**config.mk**
```make
export PLATFORM = asap7
export DESIGN_NAME = btb_access_ctrl
export DESIGN_NICKNAME = d
export VERILOG_FILES = /design/src/rtl/btb_pkg.sv /design/src/rtl/btb_upd_fifo.sv /design/src/rtl/btb_access_ctrl.sv
export SDC_FILE = /design/constraint.sdc
export NUM_CORES = 1
export LEC_CHECK = 0
export ABC_AREA = 1
export BUFFER_PORTS_ARGS = -buffer_cell BUFx4_ASAP7_75t_R
export CAP_MARGIN = 5
export CELL_PAD_IN_SITES_DETAIL_PLACEMENT = 0
export CELL_PAD_IN_SITES_GLOBAL_PLACEMENT = 1
export CORE_UTILIZATION = 35
export CORNER = BC
export DETAILED_ROUTE_END_ITERATION = 12
export GPL_TIMING_DRIVEN = 0
export PLACE_DENSITY = 0.74
export SKIP_CTS_REPAIR_TIMING = 1
export SYNTH_ARGS = -nofsm -noshare
export SYNTH_HDL_FRONTEND = slang
export SYNTH_SLANG_ARGS = --single-unit
```
**constraint.sdc**
```tcl
# times in ps, capacitances in fF
create_clock -name clk -period 250 [get_ports clk]
set_input_delay 25 -clock clk [delete_from_list [all_inputs] [get_ports clk]]
set_output_delay 25 -clock clk [all_outputs]
set_load 2 [all_outputs]
```
**src/rtl/btb_pkg.sv**
```systemverilog
// Shared BTB definitions: geometry defaults, sequencer state, update entry, PC slicing.
// Latency: n/a (types, constants and pure functions only).
// Backpressure: n/a.
package btb_pkg;

  localparam int IDX_W      = 10;
  localparam int TAG_W      = 30 - IDX_W;
  localparam int FIFO_DEPTH = 4;
  localparam int STARVE_MAX = 8;

  typedef enum logic [0:0] {
    RUN   = 1'b0,
    FLUSH = 1'b1
  } state_e;

  typedef struct packed {
    logic [IDX_W-1:0] idx;
    logic [TAG_W-1:0] tag;
    logic [31:0]      target;
  } upd_entry_t;

  // Word-aligned PC: index is pc[IDX_W+1:2], tag is pc[31:IDX_W+2].
  function automatic logic [IDX_W-1:0] pc_idx(input logic [31:0] pc);
    return IDX_W'(pc >> 2);
  endfunction

  function automatic logic [TAG_W-1:0] pc_tag(input logic [31:0] pc);
    return TAG_W'(pc >> (IDX_W + 2));
  endfunction

endpackage

```
**src/rtl/btb_upd_fifo.sv**
```systemverilog
// In-order update queue with synchronous clear; pop data is the head, shown combinationally.
// Latency: a pushed entry is visible at the head the cycle after the push.
// Backpressure: push is dropped when full unless a pop happens the same cycle; pop on empty is ignored.
// Ports: clk, rst_n (sync, active-low), clr, push/push_dat, pop/pop_dat, full, empty, count.
module btb_upd_fifo #(
  parameter int WIDTH = 62,
  parameter int DEPTH = 4
) (
  input  logic                     clk,
  input  logic                     rst_n,
  input  logic                     clr,
  input  logic                     push,
  input  logic [WIDTH-1:0]         push_dat,
  input  logic                     pop,
  output logic [WIDTH-1:0]         pop_dat,
  output logic                     full,
  output logic                     empty,
  output logic [$clog2(DEPTH):0]   count
);
  import btb_pkg::*;

  localparam int PTR_W = $clog2(DEPTH);
  localparam int CNT_W = PTR_W + 1;

  logic [WIDTH-1:0] mem_q [DEPTH];
  logic [PTR_W-1:0] wr_ptr_q, wr_ptr_d;
  logic [PTR_W-1:0] rd_ptr_q, rd_ptr_d;
  logic [CNT_W-1:0] count_q, count_d;
  logic             do_push, do_pop;

  assign full    = (count_q == CNT_W'(DEPTH));
  assign empty   = (count_q == '0);
  assign count   = count_q;
  assign pop_dat = mem_q[rd_ptr_q];
  assign do_pop  = pop && !empty;
  assign do_push = push && (!full || do_pop);

  // DEPTH is a power of two, so the pointers wrap naturally.
  always_comb begin
    wr_ptr_d = wr_ptr_q;
    rd_ptr_d = rd_ptr_q;
    count_d  = count_q;
    if (clr) begin
      wr_ptr_d = '0;
      rd_ptr_d = '0;
      count_d  = '0;
    end else begin
      if (do_push) wr_ptr_d = wr_ptr_q + PTR_W'(1);
      if (do_pop)  rd_ptr_d = rd_ptr_q + PTR_W'(1);
      case ({do_push, do_pop})
        2'b10:   count_d = count_q + CNT_W'(1);
        2'b01:   count_d = count_q - CNT_W'(1);
        default: count_d = count_q;
      endcase
    end
  end

  always_ff @(posedge clk) begin
    if (!rst_n) begin
      wr_ptr_q <= '0;
      rd_ptr_q <= '0;
      count_q  <= '0;
    end else begin
      wr_ptr_q <= wr_ptr_d;
      rd_ptr_q <= rd_ptr_d;
      count_q  <= count_d;
    end
  end

  // Storage needs no reset: count gates everything that is read out.
  always_ff @(posedge clk) begin
    if (do_push && !clr) mem_q[wr_ptr_q] <= push_dat;
  end

endmodule

```
**src/rtl/btb_access_ctrl.sv**
```systemverilog
// BTB array sequencer: invalidation sweep, lookup/update port arbitration, tag compare.
// Latency: lookup result one cycle after lk_gnt; queued update written when it wins the port.
// Backpressure: upd_ready low when queue full or not in RUN; lookups simply wait for lk_gnt.
// Ports: clk/rst_n (sync, active-low); IF lookup lk_*/pred_*; EX update upd_*; flush_req/flush_busy;
//        single-port array arr_en/we/idx/w* out, arr_r* in (read data valid the cycle after a read).
module btb_access_ctrl #(
  parameter int  IDX_W      = btb_pkg::IDX_W,
  parameter int  FIFO_DEPTH = btb_pkg::FIFO_DEPTH,
  parameter int  STARVE_MAX = btb_pkg::STARVE_MAX,
  localparam int TAG_W      = 30 - IDX_W
) (
  input  logic             clk,
  input  logic             rst_n,
  input  logic             lk_req,
  input  logic [31:0]      lk_pc,
  output logic             lk_gnt,
  output logic             pred_valid,
  output logic             pred_hit,
  output logic [31:0]      pred_target,
  input  logic             upd_valid,
  input  logic [31:0]      upd_pc,
  input  logic [31:0]      upd_target,
  output logic             upd_ready,
  input  logic             flush_req,
  output logic             flush_busy,
  output logic             arr_en,
  output logic             arr_we,
  output logic [IDX_W-1:0] arr_idx,
  output logic [TAG_W-1:0] arr_wtag,
  output logic [31:0]      arr_wtarget,
  output logic             arr_wvalid,
  input  logic [TAG_W-1:0] arr_rtag,
  input  logic [31:0]      arr_rtarget,
  input  logic             arr_rvalid
);
  import btb_pkg::*;

  localparam int CNT_W = $clog2(FIFO_DEPTH) + 1;
  localparam int STV_W = $clog2(STARVE_MAX + 1);
  localparam int ENT_W = IDX_W + TAG_W + 32;

  typedef struct packed {
    logic [IDX_W-1:0] idx;
    logic [TAG_W-1:0] tag;
    logic [31:0]      target;
  } entry_t;

  state_e           state_q, state_d;
  logic [IDX_W-1:0] sweep_cnt_q, sweep_cnt_d;
  logic [STV_W-1:0] starve_q, starve_d;
  logic             pred_valid_q, pred_valid_d;
  logic [TAG_W-1:0] lk_tag_q, lk_tag_d;

  entry_t           push_ent, head_ent;
  logic             q_push, q_full, q_empty;
  logic [CNT_W-1:0] q_count_unused;

  logic run, starved, do_flush, do_drain, do_grant, hit;

  assign run      = (state_q == RUN);
  assign starved  = (starve_q == STV_W'(STARVE_MAX));

  // Port priority in RUN: flush, full drain, starvation drain, lookup, opportunistic drain.
  assign do_flush = rst_n && run && flush_req;
  assign do_drain = rst_n && run && !flush_req && !q_empty && (q_full || starved || !lk_req);
  assign do_grant = rst_n && run && !flush_req && lk_req && !do_drain;

  assign lk_gnt     = do_grant;
  assign upd_ready  = rst_n && run && !q_full;
  assign q_push     = upd_valid && upd_ready;
  assign flush_busy = (state_q == FLUSH);

  assign push_ent.idx    = IDX_W'(upd_pc >> 2);
  assign push_ent.tag    = TAG_W'(upd_pc >> (IDX_W + 2));
  assign push_ent.target = upd_target;

  btb_upd_fifo #(
    .WIDTH (ENT_W),
    .DEPTH (FIFO_DEPTH)
  ) u_upd_fifo (
    .clk      (clk),
    .rst_n    (rst_n),
    .clr      (do_flush),
    .push     (q_push),
    .push_dat (push_ent),
    .pop      (do_drain),
    .pop_dat  (head_ent),
    .full     (q_full),
    .empty    (q_empty),
    .count    (q_count_unused)
  );

  always_comb begin
    arr_en      = 1'b0;
    arr_we      = 1'b0;
    arr_idx     = '0;
    arr_wtag    = '0;
    arr_wtarget = '0;
    arr_wvalid  = 1'b0;
    if (rst_n && state_q == FLUSH) begin
      arr_en  = 1'b1;
      arr_we  = 1'b1;
      arr_idx = sweep_cnt_q;
    end else if (do_drain) begin
      arr_en      = 1'b1;
      arr_we      = 1'b1;
      arr_idx     = head_ent.idx;
      arr_wtag    = head_ent.tag;
      arr_wtarget = head_ent.target;
      arr_wvalid  = 1'b1;
    end else if (do_grant) begin
      arr_en  = 1'b1;
      arr_idx = IDX_W'(lk_pc >> 2);
    end
  end

  always_comb begin
    state_d      = state_q;
    sweep_cnt_d  = sweep_cnt_q;
    starve_d     = starve_q;
    pred_valid_d = do_grant;
    lk_tag_d     = lk_tag_q;

    if (state_q == FLUSH) begin
      sweep_cnt_d = sweep_cnt_q + IDX_W'(1);
      if (&sweep_cnt_q) state_d = RUN;
    end else if (do_flush) begin
      state_d     = FLUSH;
      sweep_cnt_d = '0;
    end

    if (do_grant) lk_tag_d = TAG_W'(lk_pc >> (IDX_W + 2));

    // Only grants made while updates are waiting count towards starvation.
    if (q_empty || do_drain || do_flush) begin
      starve_d = '0;
    end else if (do_grant && !starved) begin
      starve_d = starve_q + STV_W'(1);
    end
  end

  always_ff @(posedge clk) begin
    if (!rst_n) begin
      state_q      <= FLUSH;
      sweep_cnt_q  <= '0;
      starve_q     <= '0;
      pred_valid_q <= 1'b0;
      lk_tag_q     <= '0;
    end else begin
      state_q      <= state_d;
      sweep_cnt_q  <= sweep_cnt_d;
      starve_q     <= starve_d;
      pred_valid_q <= pred_valid_d;
      lk_tag_q     <= lk_tag_d;
    end
  end

  // Array read data is only meaningful the cycle after a grant.
  assign hit         = pred_valid_q && arr_rvalid && (arr_rtag == lk_tag_q);
  assign pred_valid  = pred_valid_q;
  assign pred_hit    = hit;
  assign pred_target = hit ? arr_rtarget : 32'h0;

endmodule

```
[Word level (Yosys, flattened, before mapping)]
Memories as Yosys holds them, arrays and structs flattened. A register that Yosys moved wholly into a read port is not among the register bits.
Cells that the tools add are included.
Cells by class
  add/subtract/negate cells: 6
  equal/unequal tests: 5
  mux-type cells: 24
  bitwise gates (word level): 2
  reduce and logical (&&, ||, !) cells: 34
Operators by type and width (count)
  $mux W32: 3
  $mux W10: 5
  $mux W20: 2
  $eq A20 B20 Y1: 1
  $logic_and A1 B1 Y1: 16
  $mux W1: 11
  $add A10 B1 Y10 const B: 1
  $reduce_and A10 Y1: 1
  $logic_not A1 Y1: 7
  $pmux W3 S2: 1
  $logic_or A1 B1 Y1: 5
  $add A2 B1 Y2 const B: 2
  $add A4 B1 Y4 const B: 1
  $eq A4 B4 Y1 const B: 1
  $mux W2: 2
  $reduce_bool A2 Y1: 2
  $reduce_or A2 Y1: 2
  $add A3 B1 Y3 const B: 1
  $eq A3 B3 Y1 const B: 1
  $logic_not A3 Y1: 1
  $sub A3 B1 Y3 const B: 1
  $eq A2 B1 Y1 const B: 1
  $eq A2 B2 Y1 const B: 1
  $not A1 Y1: 2
Word-level totals
  bits in registers: 43
  RAM bits: 248
  input bits: 154
  output and inout bits: 102
  word-level logic and storage cells: 80
  memories: 1
Memory list
  u_upd_fifo.mem_q: depth 4, bits a word 62, rd ports 1, clocked after memory_dff 1, wr ports 1, line btb_upd_fifo.sv:25  | logic [WIDTH-1:0] mem_q [DEPTH];

[Longest topological paths before layout]
Gate-level depths: netlist (run 1).
  depth after elaboration: 11
  mapped depth: 9
  mapped depth without buffers: 9

[Modules after synthesis]
Synthesis (run 1) repeated with hierarchy kept, for this count alone.
Unflattened totals
  cells, all modules: 1628
  area, all modules: 215.755 sq um
By module, submodules not included
  btb_upd_fifo: times used 1, cells an instance 1211, area each 166.679 sq um, sequential area each 74.941 sq um
  btb_access_ctrl: times used 1, cells an instance 417, area each 49.076 sq um, sequential area each 10.498 sq um

[Worst setup path before layout (run 1)]
Ideal clock, no wire load.
  kind: register to output
  start point: register u_upd_fifo.count_q[0], in the netlist u_upd_fifo.count[0]
  end point: output port arr_idx[0]
  arrival time: 190.3 ps
  required time: 225.0 ps
  path slack: 34.7 ps
  stages on the path, launching flop included: 9
  buffers on the path: 1
  cells stage by stage: DFFHQNx1 > NAND2x1 > NOR2x1 > NOR2x1 > OAI21x1 > NAND2x2 > INVx2 > BUFx3 > AO21x1
Between the ends
  word-level cells in the longest chain between the ends: 9
  elaborated cells between the ends (all ways): 12
  those cells by class: eq/ne: 1; mux: 3; reduce/logical: 8
RTL lines
  from (decl): line btb_upd_fifo.sv:28  | logic [CNT_W-1:0] count_q, count_d;
  from (signal assigned): line btb_upd_fifo.sv:66  | count_q <= count_d;
  $eq A3 B3 Y1 / $logic_not A3 Y1 (equally long branches): line btb_upd_fifo.sv:31, btb_upd_fifo.sv:32
  $logic_or A1 B1 Y1 / $logic_not A1 Y1 (equally long branches): line btb_access_ctrl.sv:65  | assign do_drain = rst_n && run && !flush_req && !q_empty && (q_full || starved || !lk_req);
  $logic_or A1 B1 Y1 / $logic_and A1 B1 Y1 (equally long branches): line btb_access_ctrl.sv:65
  $logic_and A1 B1 Y1 (*): line btb_access_ctrl.sv:65
  $logic_not A1 Y1 (*): line btb_access_ctrl.sv:66  | assign do_grant = rst_n && run && !flush_req && lk_req && !do_drain;
  $logic_and A1 B1 Y1 (*): line btb_access_ctrl.sv:66
  named net lk_gnt: line btb_access_ctrl.sv:16  | output logic lk_gnt,
  $mux W10 (*): line btb_access_ctrl.sv:111  | end else if (do_grant) begin
  $mux W10 (*): line btb_access_ctrl.sv:104  | end else if (do_drain) begin
  $mux W10 (*): line btb_access_ctrl.sv:100  | if (rst_n && state_q == FLUSH) begin
  to (decl): line btb_access_ctrl.sv:28  | output logic [IDX_W-1:0] arr_idx,
Mark *: on every way through the listed nets, which the timed path passes. The rest lies on a longest branch.

[Final worst setup path (run 1)]
  start point: register u_upd_fifo.count_q[1], in the netlist u_upd_fifo.count[1]
  end point: output port arr_wtag[17]
Between the ends
  word-level cells in the longest chain between the ends: 6
  elaborated cells between the ends (all ways): 9
  those cells by class: eq/ne: 1; mux: 2; reduce/logical: 6
RTL lines
  $eq A3 B3 Y1 / $logic_not A3 Y1 (equally long branches): line btb_upd_fifo.sv:31, btb_upd_fifo.sv:32
  $logic_or A1 B1 Y1 / $logic_not A1 Y1 (equally long branches): line btb_access_ctrl.sv:65
  $logic_or A1 B1 Y1 / $logic_and A1 B1 Y1 (equally long branches): line btb_access_ctrl.sv:65
  $logic_and A1 B1 Y1 (*): line btb_access_ctrl.sv:65
  $mux W20 (*): line btb_access_ctrl.sv:104
  $mux W20 (*): line btb_access_ctrl.sv:100
  to (decl): line btb_access_ctrl.sv:29  | output logic [TAG_W-1:0] arr_wtag,
Mark *: on every way between the ends. The rest lies on a longest branch, timed or not.

==> Implementation_results.wiki, run 1 <==
{| class="wikitable"
! Metric !! Value
|-
| Synthesized netlist cell count || 1828
|-
| Most instantiated library cell after synthesis || INVx1_ASAP7_75t_R
|-
| Drt drc || 0
|-
| Post-synth top area share || 39.17%
|-
| Delay-heaviest family, CP || buffers and inverters
|-
| M4 routed WL || 411 um
|-
| Count of standard-cell rows || 92
|-
| Clock root buffer || BUFx8_ASAP7_75t_R
|-
| Post-layout worst setup margin || -47.71 ps
|-
| Per-instance average area after synthesis || 0.1193 um^2
|-
| Req. time, crit path || 225 ps
|-
| Count of non-filler cells in the finished layout || 2515
|-
| Number of placed instances, taps included || 2263
|-
| Die X-Extent || 26.97 um
|-
| Top area cells in the synthesized netlist || DFFHQNx1_ASAP7_75t_R (39%), OA21x2_ASAP7_75t_R (14%), NAND2x1_ASAP7_75t_R (7.6%), AO21x1_ASAP7_75t_R (7.1%), INVx1_ASAP7_75t_R (7.1%)
|-
| Later-pin clock latency in the skew report || 66 ps
|-
| Adder-cell share of the synthesized area || 0%
|-
| Syn nets || 1982
|-
| Per-cell via count in the routed design || 6.674
|-
| Primary flip-flop cell chosen by synthesis mapping || DFFHQNx1_ASAP7_75t_R
|-
| Max-slew violation total from the final report || 0
|-
| Biggest cell delay along the critical path || 47 ps
|-
| Failing checks || negative setup slack
|-
| Number of nets in the layout || 2474
|-
| Pre-CTS setup slack || -6.972 ps
|-
| Register bit total from synthesis || 293
|-
| Top cell type by total area after synthesis || DFFHQNx1_ASAP7_75t_R
|-
| Slowest-stage cell, CP || DFFHQNx1_ASAP7_75t_R
|-
| Power per standard cell area || 12190 nW/um^2
|-
| Sinks on Clock Net || 293
|-
| Xor and xnor fraction of the mapped netlist area || 0.9558%
|-
| VDD IR-drop max || 7.287 mV
|-
| Worst setup path class || flip-flop to output pin
|-
| Total number of vias || 16790
|-
| Slew at the pin with the worst max-slew slack || 78.44 ps
|-
| TritonCTS Buffers || 18
|-
| Clock tree from TritonCTS || done
|-
| Length of routed M3 wiring || 2716 um
|-
| Crit-path max FO || 10
|-
| Final Power || 0.003471 W
|-
| Post-synthesis sequential area ratio || 39.17%
|-
| Number of filler cells placed in the layout || 3049
|-
| M2 wire length || 2391 um
|-
| Std-Cell Core Area || 618.4 um^2
|-
| Post-synth top cells || INVx1_ASAP7_75t_R (356), OA21x2_ASAP7_75t_R (307), DFFHQNx1_ASAP7_75t_R (293)
|-
| Worst-case headroom to the max-slew limit || 75.49%
|-
| Global-route wire length before repair || 8086 um
|-
| Upper clock frequency limit || 3359 MHz
|-
| Number of max-capacitance violations reported || 0
|-
| Largest net degree at the start of global routing || 24
|-
| Number of I/O port buffers || 251
|-
| Cells traversed along the worst timing path || NAND2x2 -> INVx2 -> NAND2x1 -> NAND2x1 -> NOR2x1 -> BUFx6f -> BUFx6f -> BUFx12f -> OA21x2 -> BUFx4
|-
| Number of distinct library cells after synthesis || 35
|-
| Final period util || 119.1%
|-
| Compound-Gate Fraction of Synth Area || 31.24%
|-
| Worst Setup End Kind || output pin
|-
| Cell leakage power || 217.0 nW
|-
| Violation count after the first detailed-route iteration || 246
|-
| Largest buffer count on any clock path || 3
|-
| Fraction of final layout cells with drive strength greater than 1 || 42.86%
|-
| Final Wtd Congestion || 0.5601
|-
| Placed wire-length estimate || 3957 um
|-
| Reg clk slew, reported paths || 14 ps
|-
| Number of setup violations in the final report || 99
|-
| Overall die height || 26.97 um
|-
| Synth async-reset ratio || 0%
|-
| Overall routing resource usage || 8.690%
|-
| Setup repair after global routing missed its margin || true
|-
| Synthesis warning total || 1
|-
| Dominant combinational cell family by area after synthesis || compound AO/OA/AOI/OAI gates
|-
| Starting utilization of the core area || 35.28%
|-
| Leftover overflow at the end of global routing || 0
|-
| Count of pins on the block boundary || 256
|-
| Relative area change from synthesis to final layout || 30.52%
|-
| Synthesized-area fraction occupied by and/or/nand/nor cells || 16.92%
|-
| Number of inserted diodes || 0
|-
| DRT Pass-1 Iters || 4
|-
| Min-Delay Path Class || primary input to flip-flop
|-
| Hold Violations, Final || 0
|-
| Status || complete, but fails checks
|-
| H-tree Lvls || 1
|-
| Number of global-route vias before repair || 14440
|-
| Clock Skews || 5.569 ps
|-
| Cell area after synthesis || 218.1 um^2
|-
| Detailed-route wire length || 5648 um
|-
| Final period demand of the worst path || 297.7 ps
|-
| Buffering stage count on the worst path with inverters included || 5
|-
| CP Launch Type || flip-flop
|-
| Average wire per standard cell || 2.246 um
|-
| Floorplan die area || 727.1 um^2
|-
| Total Negative Setup Slacks || -3256 ps
|-
| Number of routed nets with antenna violations || 0
|-
| Arr. time, crit path || 273 ps
|}
[worst min-delay path: cells and delay by family]
family | cells | cell delay (ps)
buffers and inverters | 3 | 41
AOI/OAI and AO/OA | 1 | 16
[cells in the final DEF, fill, tap and decap left out, types with 4 or more instances in the layout]
| cell type | instances |
|---|---|
| AND2x2_ASAP7_75t_R | 7 |
| AND3x1_ASAP7_75t_R | 5 |
| AO21x1_ASAP7_75t_R | 178 |
| AOI21x1_ASAP7_75t_R | 28 |
| BUFx12f_ASAP7_75t_R | 10 |
| BUFx16f_ASAP7_75t_R | 16 |
| BUFx2_ASAP7_75t_R | 209 |
| BUFx3_ASAP7_75t_R | 69 |
| BUFx4_ASAP7_75t_R | 179 |
| BUFx4f_ASAP7_75t_R | 30 |
| BUFx6f_ASAP7_75t_R | 95 |
| DFFHQNx1_ASAP7_75t_R | 290 |
| INVx1_ASAP7_75t_R | 351 |
| INVx3_ASAP7_75t_R | 4 |
| NAND2x1_ASAP7_75t_R | 188 |
| NAND2x2_ASAP7_75t_R | 5 |
| NOR2x1_ASAP7_75t_R | 132 |
| NOR3x1_ASAP7_75t_R | 4 |
| NOR3x2_ASAP7_75t_R | 28 |
| OA21x2_ASAP7_75t_R | 307 |
| OAI21x1_ASAP7_75t_R | 132 |
| OAI22x1_ASAP7_75t_R | 4 |
| XNOR2x2_ASAP7_75t_R | 6 |
| XOR2x2_ASAP7_75t_R | 7 |
[routing by layer]
| layer | track usage [%] | vias up | share of wire [%] |
|---|---|---|---|
| M7 | 0 | - | 0 |
| M6 | 0 | 0 | 0 |
| M5 | 1.512 | 0 | 2.3 |
| M4 | 1.935 | 150 | 7.3 |
| M3 | 17.42 | 773 | 48 |
| M2 | 21.33 | 9145 | 42 |
| M1 | - | 6717 | - |
[kinds of logic (layout without fill, tap and decap cells)]
group                  after synthesis  after routing
AO/OA/AOI/OAI                      662            662
buffers and inverters              474            977
AND/OR/NAND/NOR                    386            386
flip-flops                         293            293
XOR/XNOR                            13             13
[power by group]
group / internal [W] / switching, W / leakage (nW) / total (W)
registers: 0.00177 / 0.00000126 / 47.6 / 0.00177
clock network: 0.000791 / 0.000673 / 7.30 / 0.00146
logic: 0.000134 / 0.000104 / 162 / 0.000238
[worst paths after layout]
check                           slack (ps)                     end                start  cells after the start
worst max-delay path                   -48            arr_wtag[17]  u_upd_fifo.count[1]                     10
worst min register to register          41            lk_tag_q[15]         lk_tag_q[15]                      1
worst min-delay path                     2             lk_tag_q[4]            lk_pc[16]                      4
worst max register to register          16  u_upd_fifo.mem_q[3][6]           flush_busy                      8
[sequential cells by signal (all words and copies together) (netlist names), named ones only]
register and flops:
flush_busy 1, sweep_cnt_q 10, pred_valid 1, lk_tag_q 20, starve_q 4, u_upd_fifo.count 3, u_upd_fifo.wr_ptr_q 2, u_upd_fifo.mem_q 248
u_upd_fifo.rd_ptr_q 2
[metrics by stage]
stage                     util, %  hold slack, ps  cell area [um^2]
final                       46.05           1.966             284.7
after global routing        46.05         -0.4698             284.7
after CTS                   41.53          -27.78             256.8
after detailed placement    40.29           41.35             249.1
after global placement      40.29           40.94             249.1
after floorplan                 -           27.64             218.1
[final cells by class]
class | instances | area (um^2) | area share [%]
plain buffers | 117 | 13.09 | 4.598
clock buffers | 25 | 6.911 | 2.427
repair buffers | 472 | 46.07 | 16.18
flip-flops and latches | 293 | 85.48 | 30.02
clock inverters | 6 | 0.7873 | 0.2765
inverters | 357 | 15.76 | 5.535
well taps | 184 | 5.365 | 1.884
multi-input cells | 1061 | 111.3 | 39.08
Power figures use the tool's default switching activity.
==> run 2: changes to the inputs <==
Settings changed: CORE_UTILIZATION 35 to 45, PLACE_DENSITY 0.74 to 0.89.
==> run 2 against run 1 <==
The run still ends with negative setup slack unresolved. Fmax grew 2.4%. Register-to-register slack lost 8 ps. Via count grew 0.32%. Critical endpoint is now arr_idx[0]. Largest power group unchanged.
==> Implementation_results.wiki, run 2 (synthesis results as in run 1) <==
{| class="wikitable"
! Metric !! Value
|-
| Status || complete, but fails checks
|-
| Failing checks || negative setup slack
|-
| Register bank with the most flops || u_upd_fifo.mem_q
|-
| Delay-heaviest family, CP || simple AND/OR/NAND/NOR gates
|-
| Dpl cell area || 248.5 um^2 (-0.26%)
|-
| Worst Setup End Kind || output pin
|-
| Final period demand of the worst path || 290.7 ps (-6.996 ps)
|-
| Min-Delay Path Class || primary input to flip-flop
|-
| Drt drc || 0 (unchanged)
|-
| Largest buffer count on any clock path || 3 (unchanged)
|-
| Most used cells in the layout excluding fill and tap cells || INVx1_ASAP7_75t_R (352), OA21x2_ASAP7_75t_R (307), DFFHQNx1_ASAP7_75t_R (291)
|-
| Arr. time, crit path || 266 ps (-7 ps)
|-
| Per-cell via count in the routed design || 6.806 (+2.0%)
|-
| Crit-path max FO || 6 (-4)
|-
| Starting utilization of the core area || 45.38% (+10 points)
|-
| Die X-Extent || 24.02 um (-11%)
|-
| Number of nets in the layout || 2457 (-0.69%)
|-
| Worst setup path class || flip-flop to output pin
|-
| Reg clk slew, reported paths || 15 ps (about the same)
|-
| Setup repair after global routing missed its margin || true
|-
| Core occupancy in the finished layout || 58.38% (+12 points)
|-
| Worst-case headroom to the max-slew limit || 75.07% (-0.42 points)
|-
| Std-Cell Core Area || 480.7 um^2 (-22%)
|-
| CP Launch Type || flip-flop
|-
| Relative area change from synthesis to final layout || 28.63%
|-
| Sinks on Clock Net || 293 (unchanged)
|-
| Number of global-route vias before repair || 14590 (+1.0%)
|-
| Number of max-capacitance violations reported || 0 (unchanged)
|-
| Leftover overflow at the end of global routing || 0 (unchanged)
|-
| Average wire per standard cell || 2.175 um (-3.1%)
|-
| Hold Violations, Final || 0 (unchanged)
|-
| Total number of vias || 16840 (+0.32%)
|-
| Buffering stage count on the worst path with inverters included || 2 (-3)
|-
| Detailed-route wire length || 5381 um (-4.7%)
|-
| Max-slew violation total from the final report || 0 (unchanged)
|-
| Clock Skews || 7.689 ps (+2.120 ps)
|-
| Crit. path cell count || 9 (-1)
|-
| Leading registers by flop count || u_upd_fifo.mem_q: 248 flops, lk_tag_q: 20 flops, sweep_cnt_q: 10 flops
|-
| Area of all sequential standard cells || 85.47 um^2 (about the same)
|-
| Number of routed nets with antenna violations || 0 (unchanged)
|-
| VDD IR-drop max || 8.382 mV (+15%)
|-
| Violation count after the first detailed-route iteration || 183 (-26%)
|-
| Number of placed instances, taps included || 2241 (-0.97%)
|-
| Floorplan die area || 576.8 um^2 (-21%)
|-
| R2R depth || 8 (unchanged)
|-
| Count of pins on the block boundary || 256 (unchanged)
|-
| Cell leakage power || 211.8 nW (-2.4%)
|-
| Number of setup violations in the final report || 99 (unchanged)
|-
| Later-pin clock latency in the skew report || 66 ps (about the same)
|-
| Number of inserted diodes || 0 (unchanged)
|-
| Global-route wire length before repair || 7755 um (-4.1%)
|-
| DRT Pass-1 Iters || 3 (-1)
|-
| Area taken by multi-input logic gates || 111.1 um^2 (-0.12%)
|-
| Req. time, crit path || 225 ps (about the same)
|-
| Biggest cell delay along the critical path || 48 ps (about the same)
|-
| Number of I/O port buffers || 251 (unchanged)
|-
| H-tree Lvls || 1 (unchanged)
|-
| Placed wire-length estimate || 3754 um (-5.1%)
|-
| Slowest-stage cell, CP || DFFHQNx1_ASAP7_75t_R
|-
| Cells traversed along the worst timing path || NAND2x2 -> NOR2x1 -> NOR2x1 -> OAI21x1 -> BUFx3 -> AO21x1 -> NAND2x1 -> AO21x1 -> BUFx4f
|-
| Upper clock frequency limit || 3440 MHz (+2.4%)
|-
| Count of standard-cell rows || 81 (-12%)
|-
| Power per standard cell area || 12010 nW/um^2 (-1.5%)
|-
| Largest net degree at the start of global routing || 25 (+4.2%)
|-
| TritonCTS Buffers || 17 (-1)
|-
| Most common library cell in the layout ignoring fill and taps || INVx1_ASAP7_75t_R
|-
| Final Wtd Congestion || 0.5606 (about the same)
|-
| Summed area of non-filler cells in the final layout || 280.6 um^2 (-1.4%)
|-
| Number of flip-flops under the largest register name || 248 (unchanged)
|-
| Final Power || 0.003370 W (-2.9%)
|-
| Overall die height || 24.02 um (-11%)
|-
| Fraction of final layout cells with drive strength greater than 1 || 42.26% (-0.60 points)
|-
| Clock root buffer || BUFx8_ASAP7_75t_R
|-
| Worst hold path stage count || 4 (unchanged)
|-
| Post-layout worst setup margin || -40.71 ps (+6.996 ps)
|-
| Clock tree from TritonCTS || done
|-
| Number of filler cells placed in the layout || 2424 (-20%)
|-
| Final period util || 116.3% (-2.8 points)
|-
| Count of non-filler cells in the finished layout || 2474 (-1.6%)
|-
| Slew at the pin with the worst max-slew slack || 79.77 ps (+1.329 ps)
|-
| Overall routing resource usage || 10.36% (+1.7 points)
|}
[run 2: cell types whose count changed in the layout (fill, tap and decap cells not counted), moves of 2 or more]
cell and delta:
BUFx12_ASAP7_75t_R +2, BUFx12f_ASAP7_75t_R -6, BUFx16f_ASAP7_75t_R -2, BUFx2_ASAP7_75t_R -3, BUFx4_ASAP7_75t_R -6, BUFx4f_ASAP7_75t_R +3
BUFx6f_ASAP7_75t_R -2, INVx5_ASAP7_75t_R -2
[run 2: tightest hold or removal path, delay by kind of cell]
family,cells,cell delay (ps)
AO/OA/AOI/OAI,1,8
buffers and inverters,3,43
[run 2: worst paths after layout]
| check | startpoint | endpoint | slack [ps] |
|---|---|---|---|
| min reg2reg | lk_tag_q[15] | lk_tag_q[15] | 42 |
| max | u_upd_fifo.count[1] | arr_idx[0] | -41 |
| min | upd_target[26] | u_upd_fifo.mem_q[0][26] | 2 |
| max reg2reg | u_upd_fifo.count[1] | u_upd_fifo.mem_q[3][44] | 8 |
[run 2: power by group]
part	internal [W]	total (W)	switching [W]
Combinational	0.000134	0.000239	0.000104
Sequential	0.00177	0.00177	0.00000125
Clock	0.000724	0.00136	0.000641
[run 2: layer usage]
| layer | track usage, % | wire length (um) | part of all wire, % |
|---|---|---|---|
| M4 | 2.494 | 466 | 8.7 |
| M6 | 0 | 0 | 0 |
| M7 | 0 | 0 | 0 |
| M3 | 21.03 | 2616 | 49 |
| M5 | 1.959 | 143 | 2.7 |
| M2 | 24.86 | 2153 | 40 |
[run 2: through the flow]
step	TNS [ps]	hold WS, ps	worst slack, ps
5_1_grt	-3698	0.07941	-48.81
3_5_place_dp	-22.78	41.84	-3.201
4_1_cts	-5784	-23.83	-72.76
3_3_place_gp	-6.301	40.87	-1.273
2_1_floorplan	0	27.64	34.72
6_report	-3024	2.285	-40.71
[run 2: area by class of cell]
class | instances | share of cell area [%]
inverters | 357 | 5.606
multi-input cells | 1061 | 39.60
clock inverters | 2 | 0.1559
clock buffers | 26 | 2.312
well taps | 162 | 1.683
flip-flops and latches | 293 | 30.46
plain buffers | 117 | 4.302
repair buffers | 456 | 15.88
==> run 3: changes to the inputs <==
Settings changed: BUFFER_PORTS_ARGS -buffer_cell BUFx4_ASAP7_75t_R to -buffer_cell BUFx2_ASAP7_75t_R.
Clock period 250 ps to 320 ps, I/O delays scaled along.
==> run 3 against run 2 <==
The run now ends clean. Via count decreased by 2.0%. Clock power down 22%. Global-route usage barely moved. Wire length down 3.9%. Sequential power decreased by 22%. Sequential cell count stayed put. Clock-buffer cell count fell by 2. Setup slack improved by 51 ps. Largest cell class unchanged. Highest routed layer unchanged.
==> Implementation_results.wiki, run 3 (synthesis results as in run 1) <==
{| class="wikitable"
! Metric !! Value
|-
| Min-Delay Path Class || primary input to flip-flop
|-
| Startpoint of the tightest hold check path || upd_target[30]
|-
| Die X-Extent || 24.02 um (unchanged)
|-
| Pre-CTS setup slack || 64.04 ps (+67.25 ps)
|-
| R2R depth || 8 (unchanged)
|-
| Register bank with the most flops || u_upd_fifo.mem_q
|-
| DRT Pass-1 Iters || 4 (+1)
|-
| Worst hold path stage count || 4 (unchanged)
|-
| Slew at the pin with the worst max-slew slack || 79.20 ps (-0.5660 ps)
|-
| Number of flip-flops under the largest register name || 248 (unchanged)
|-
| Relative area change from synthesis to final layout || 19.51%
|-
| Worst R2R Setup Slack || 80 ps (+72 ps)
|-
| Final period util || 96.75%
|-
| Crit-path max FO || 10 (+4)
|-
| H-tree Lvls || 1 (unchanged)
|-
| Worst r2r src || u_upd_fifo.count[1]
|-
| Clock Skews || 7.848 ps (+0.1582 ps)
|-
| Hold Violations, Final || 0 (unchanged)
|-
| Final Wtd Congestion || 0.5586 (-0.36%)
|-
| Final Power || 0.002590 W (-23%)
|-
| Clock root buffer || BUFx8_ASAP7_75t_R
|-
| Placed wire-length estimate || 3716 um (-1.0%)
|-
| Sinks on Clock Net || 293 (unchanged)
|-
| Leftover overflow at the end of global routing || 0 (unchanged)
|-
| Number of inserted diodes || 0 (unchanged)
|-
| Floorplan die area || 576.8 um^2 (unchanged)
|-
| CP Launch Type || flip-flop
|-
| Largest buffer count on any clock path || 3 (unchanged)
|-
| Fraction of final layout cells with drive strength greater than 1 || 39.86% (-2.4 points)
|-
| Overall routing resource usage || 10.32% (-0.035 points)
|-
| Leading registers by flop count || u_upd_fifo.mem_q: 248 flops, lk_tag_q: 20 flops, sweep_cnt_q: 10 flops
|-
| Drt drc || 0 (unchanged)
|-
| Clock tree from TritonCTS || done
|-
| Post-layout worst setup margin || 10.39 ps (+51.10 ps)
|-
| Number of routed nets with antenna violations || 0 (unchanged)
|-
| Per-cell via count in the routed design || 6.761 (-0.65%)
|-
| Count of pins on the block boundary || 256 (unchanged)
|-
| Destination of the worst hold path || u_upd_fifo.mem_q[3][30]
|-
| VDD IR-drop max || 7.453 mV (-11%)
|-
| Average wire per standard cell || 2.120 um (-2.5%)
|-
| Std-Cell Core Area || 480.7 um^2 (unchanged)
|-
| Worst Setup End Kind || output pin
|-
| Violation count after the first detailed-route iteration || 194 (+6.0%)
|-
| Max-slew violation total from the final report || 0 (unchanged)
|-
| Largest net degree at the start of global routing || 26 (+4.0%)
|-
| Global-route wire length before repair || 7721 um (-0.44%)
|-
| Number of max-capacitance violations reported || 0 (unchanged)
|-
| Power per standard cell area || 9933 nW/um^2 (-17%)
|-
| Starting utilization of the core area || 45.38% (unchanged)
|-
| Number of filler cells placed in the layout || 2516 (+3.8%)
|-
| Count of standard-cell rows || 81 (unchanged)
|-
| Reg clk slew, reported paths || 15 ps (about the same)
|-
| Endpoint of the worst register-to-register path || u_upd_fifo.mem_q[3][9]
|-
| Most common library cell in the layout ignoring fill and taps || BUFx2_ASAP7_75t_R
|-
| Number of global-route vias before repair || 14740 (+1.1%)
|-
| Worst-case headroom to the max-slew limit || 75.25% (+0.18 points)
|-
| Req. time, crit path || 288 ps (+63 ps)
|-
| Detailed-route wire length || 5173 um (-3.9%)
|-
| Later-pin clock latency in the skew report || 68 ps (+2 ps)
|-
| Number of I/O port buffers || 251 (unchanged)
|-
| TritonCTS Buffers || 17 (unchanged)
|-
| Number of nets in the layout || 2422 (-1.4%)
|-
| Overall die height || 24.02 um (unchanged)
|-
| Status || finished clean
|-
| Worst setup path class || flip-flop to output pin
|-
| Upper clock frequency limit || 3230 MHz
|-
| Most used cells in the layout excluding fill and tap cells || BUFx2_ASAP7_75t_R (484), INVx1_ASAP7_75t_R (354), OA21x2_ASAP7_75t_R (307)
|-
| Number of setup violations in the final report || 0 (-100%)
|-
| Cell leakage power || 185.0 nW (-13%)
|-
| Arr. time, crit path || 278 ps (+12 ps)
|-
| Final period demand of the worst path || 309.6 ps
|-
| Total number of vias || 16500 (-2.0%)
|}
## run 3: cell types whose count changed in the layout (fill, tap and decap cells not counted), sizes merged
cell	previous run	this run
BUF	599	562
INV	358	361
## run 3: report_power, final
group          total (W)  leakage, nW  internal (W)  switching [W]
combinational   0.000154          131     0.0000782      0.0000752
clock            0.00106         6.45      0.000534       0.000523
sequential       0.00138         47.5       0.00138    0.000000940
## run 3: stage by stage
step	TNS, ps	cells	util (%)	hold slack, ps	area [um^2]
after CTS	-378.0	2270	51.61	-23.49	248.1
after detailed placement	0	2241	50.17	41.74	241.2
final	0	2440	54.24	1.095	260.7
after global routing	-10.32	2440	54.24	0.2020	260.7
after global placement	0	2241	50.17	40.92	241.2
after floorplan	0	1828	-	34.64	218.1
## run 3: routing by layer
layer	wire, um	track usage [%]	vias up
M4	430	2.228	148
M6	0	0	0
M7	0	0	-
M3	2486	21.31	825
M1	-	-	6637
M2	2104	24.69	8888
M5	151	1.827	0
## run 3: worst max path at each step
stage	start	to	slack, ps	cells after the start
after CTS	u_upd_fifo.count[0]	arr_wtag[1]	-10	9
final	u_upd_fifo.count[1]	arr_wtarget[16]	10	9
after floorplan	u_upd_fifo.count[0]	arr_idx[0]	98	8
after detailed placement	u_upd_fifo.count[0]	arr_wtag[1]	64	9
after global placement	u_upd_fifo.count[0]	arr_wtag[15]	65	9
after global routing	u_upd_fifo.count[1]	arr_wtag[8]	-1	9
## run 3: final cells by class
class / count / area (um^2) / share of cell area, %
repair buffers: 421 / 30.76 / 11.80
clock buffers: 24 / 5.978 / 2.293
plain buffers: 117 / 10.06 / 3.859
well taps: 162 / 4.724 / 1.812
multi-input cells: 1061 / 107.1 / 41.10
clock inverters: 5 / 0.9185 / 0.3523
flip-flops and latches: 293 / 85.45 / 32.78
inverters: 357 / 15.66 / 6.006
## run 3: critical path, cell delays in order, from the launching register on
cell and delay, ps:
DFFHQNx1_ASAP7_75t_R 45, NAND2x1_ASAP7_75t_R 23, INVx1_ASAP7_75t_R 19, NAND2x1_ASAP7_75t_R 13, NAND2x1_ASAP7_75t_R 8, NOR2x1_ASAP7_75t_R 13, BUFx3_ASAP7_75t_R 24, BUFx3_ASAP7_75t_R 25
OA21x2_ASAP7_75t_R 19, BUFx2_ASAP7_75t_R 15
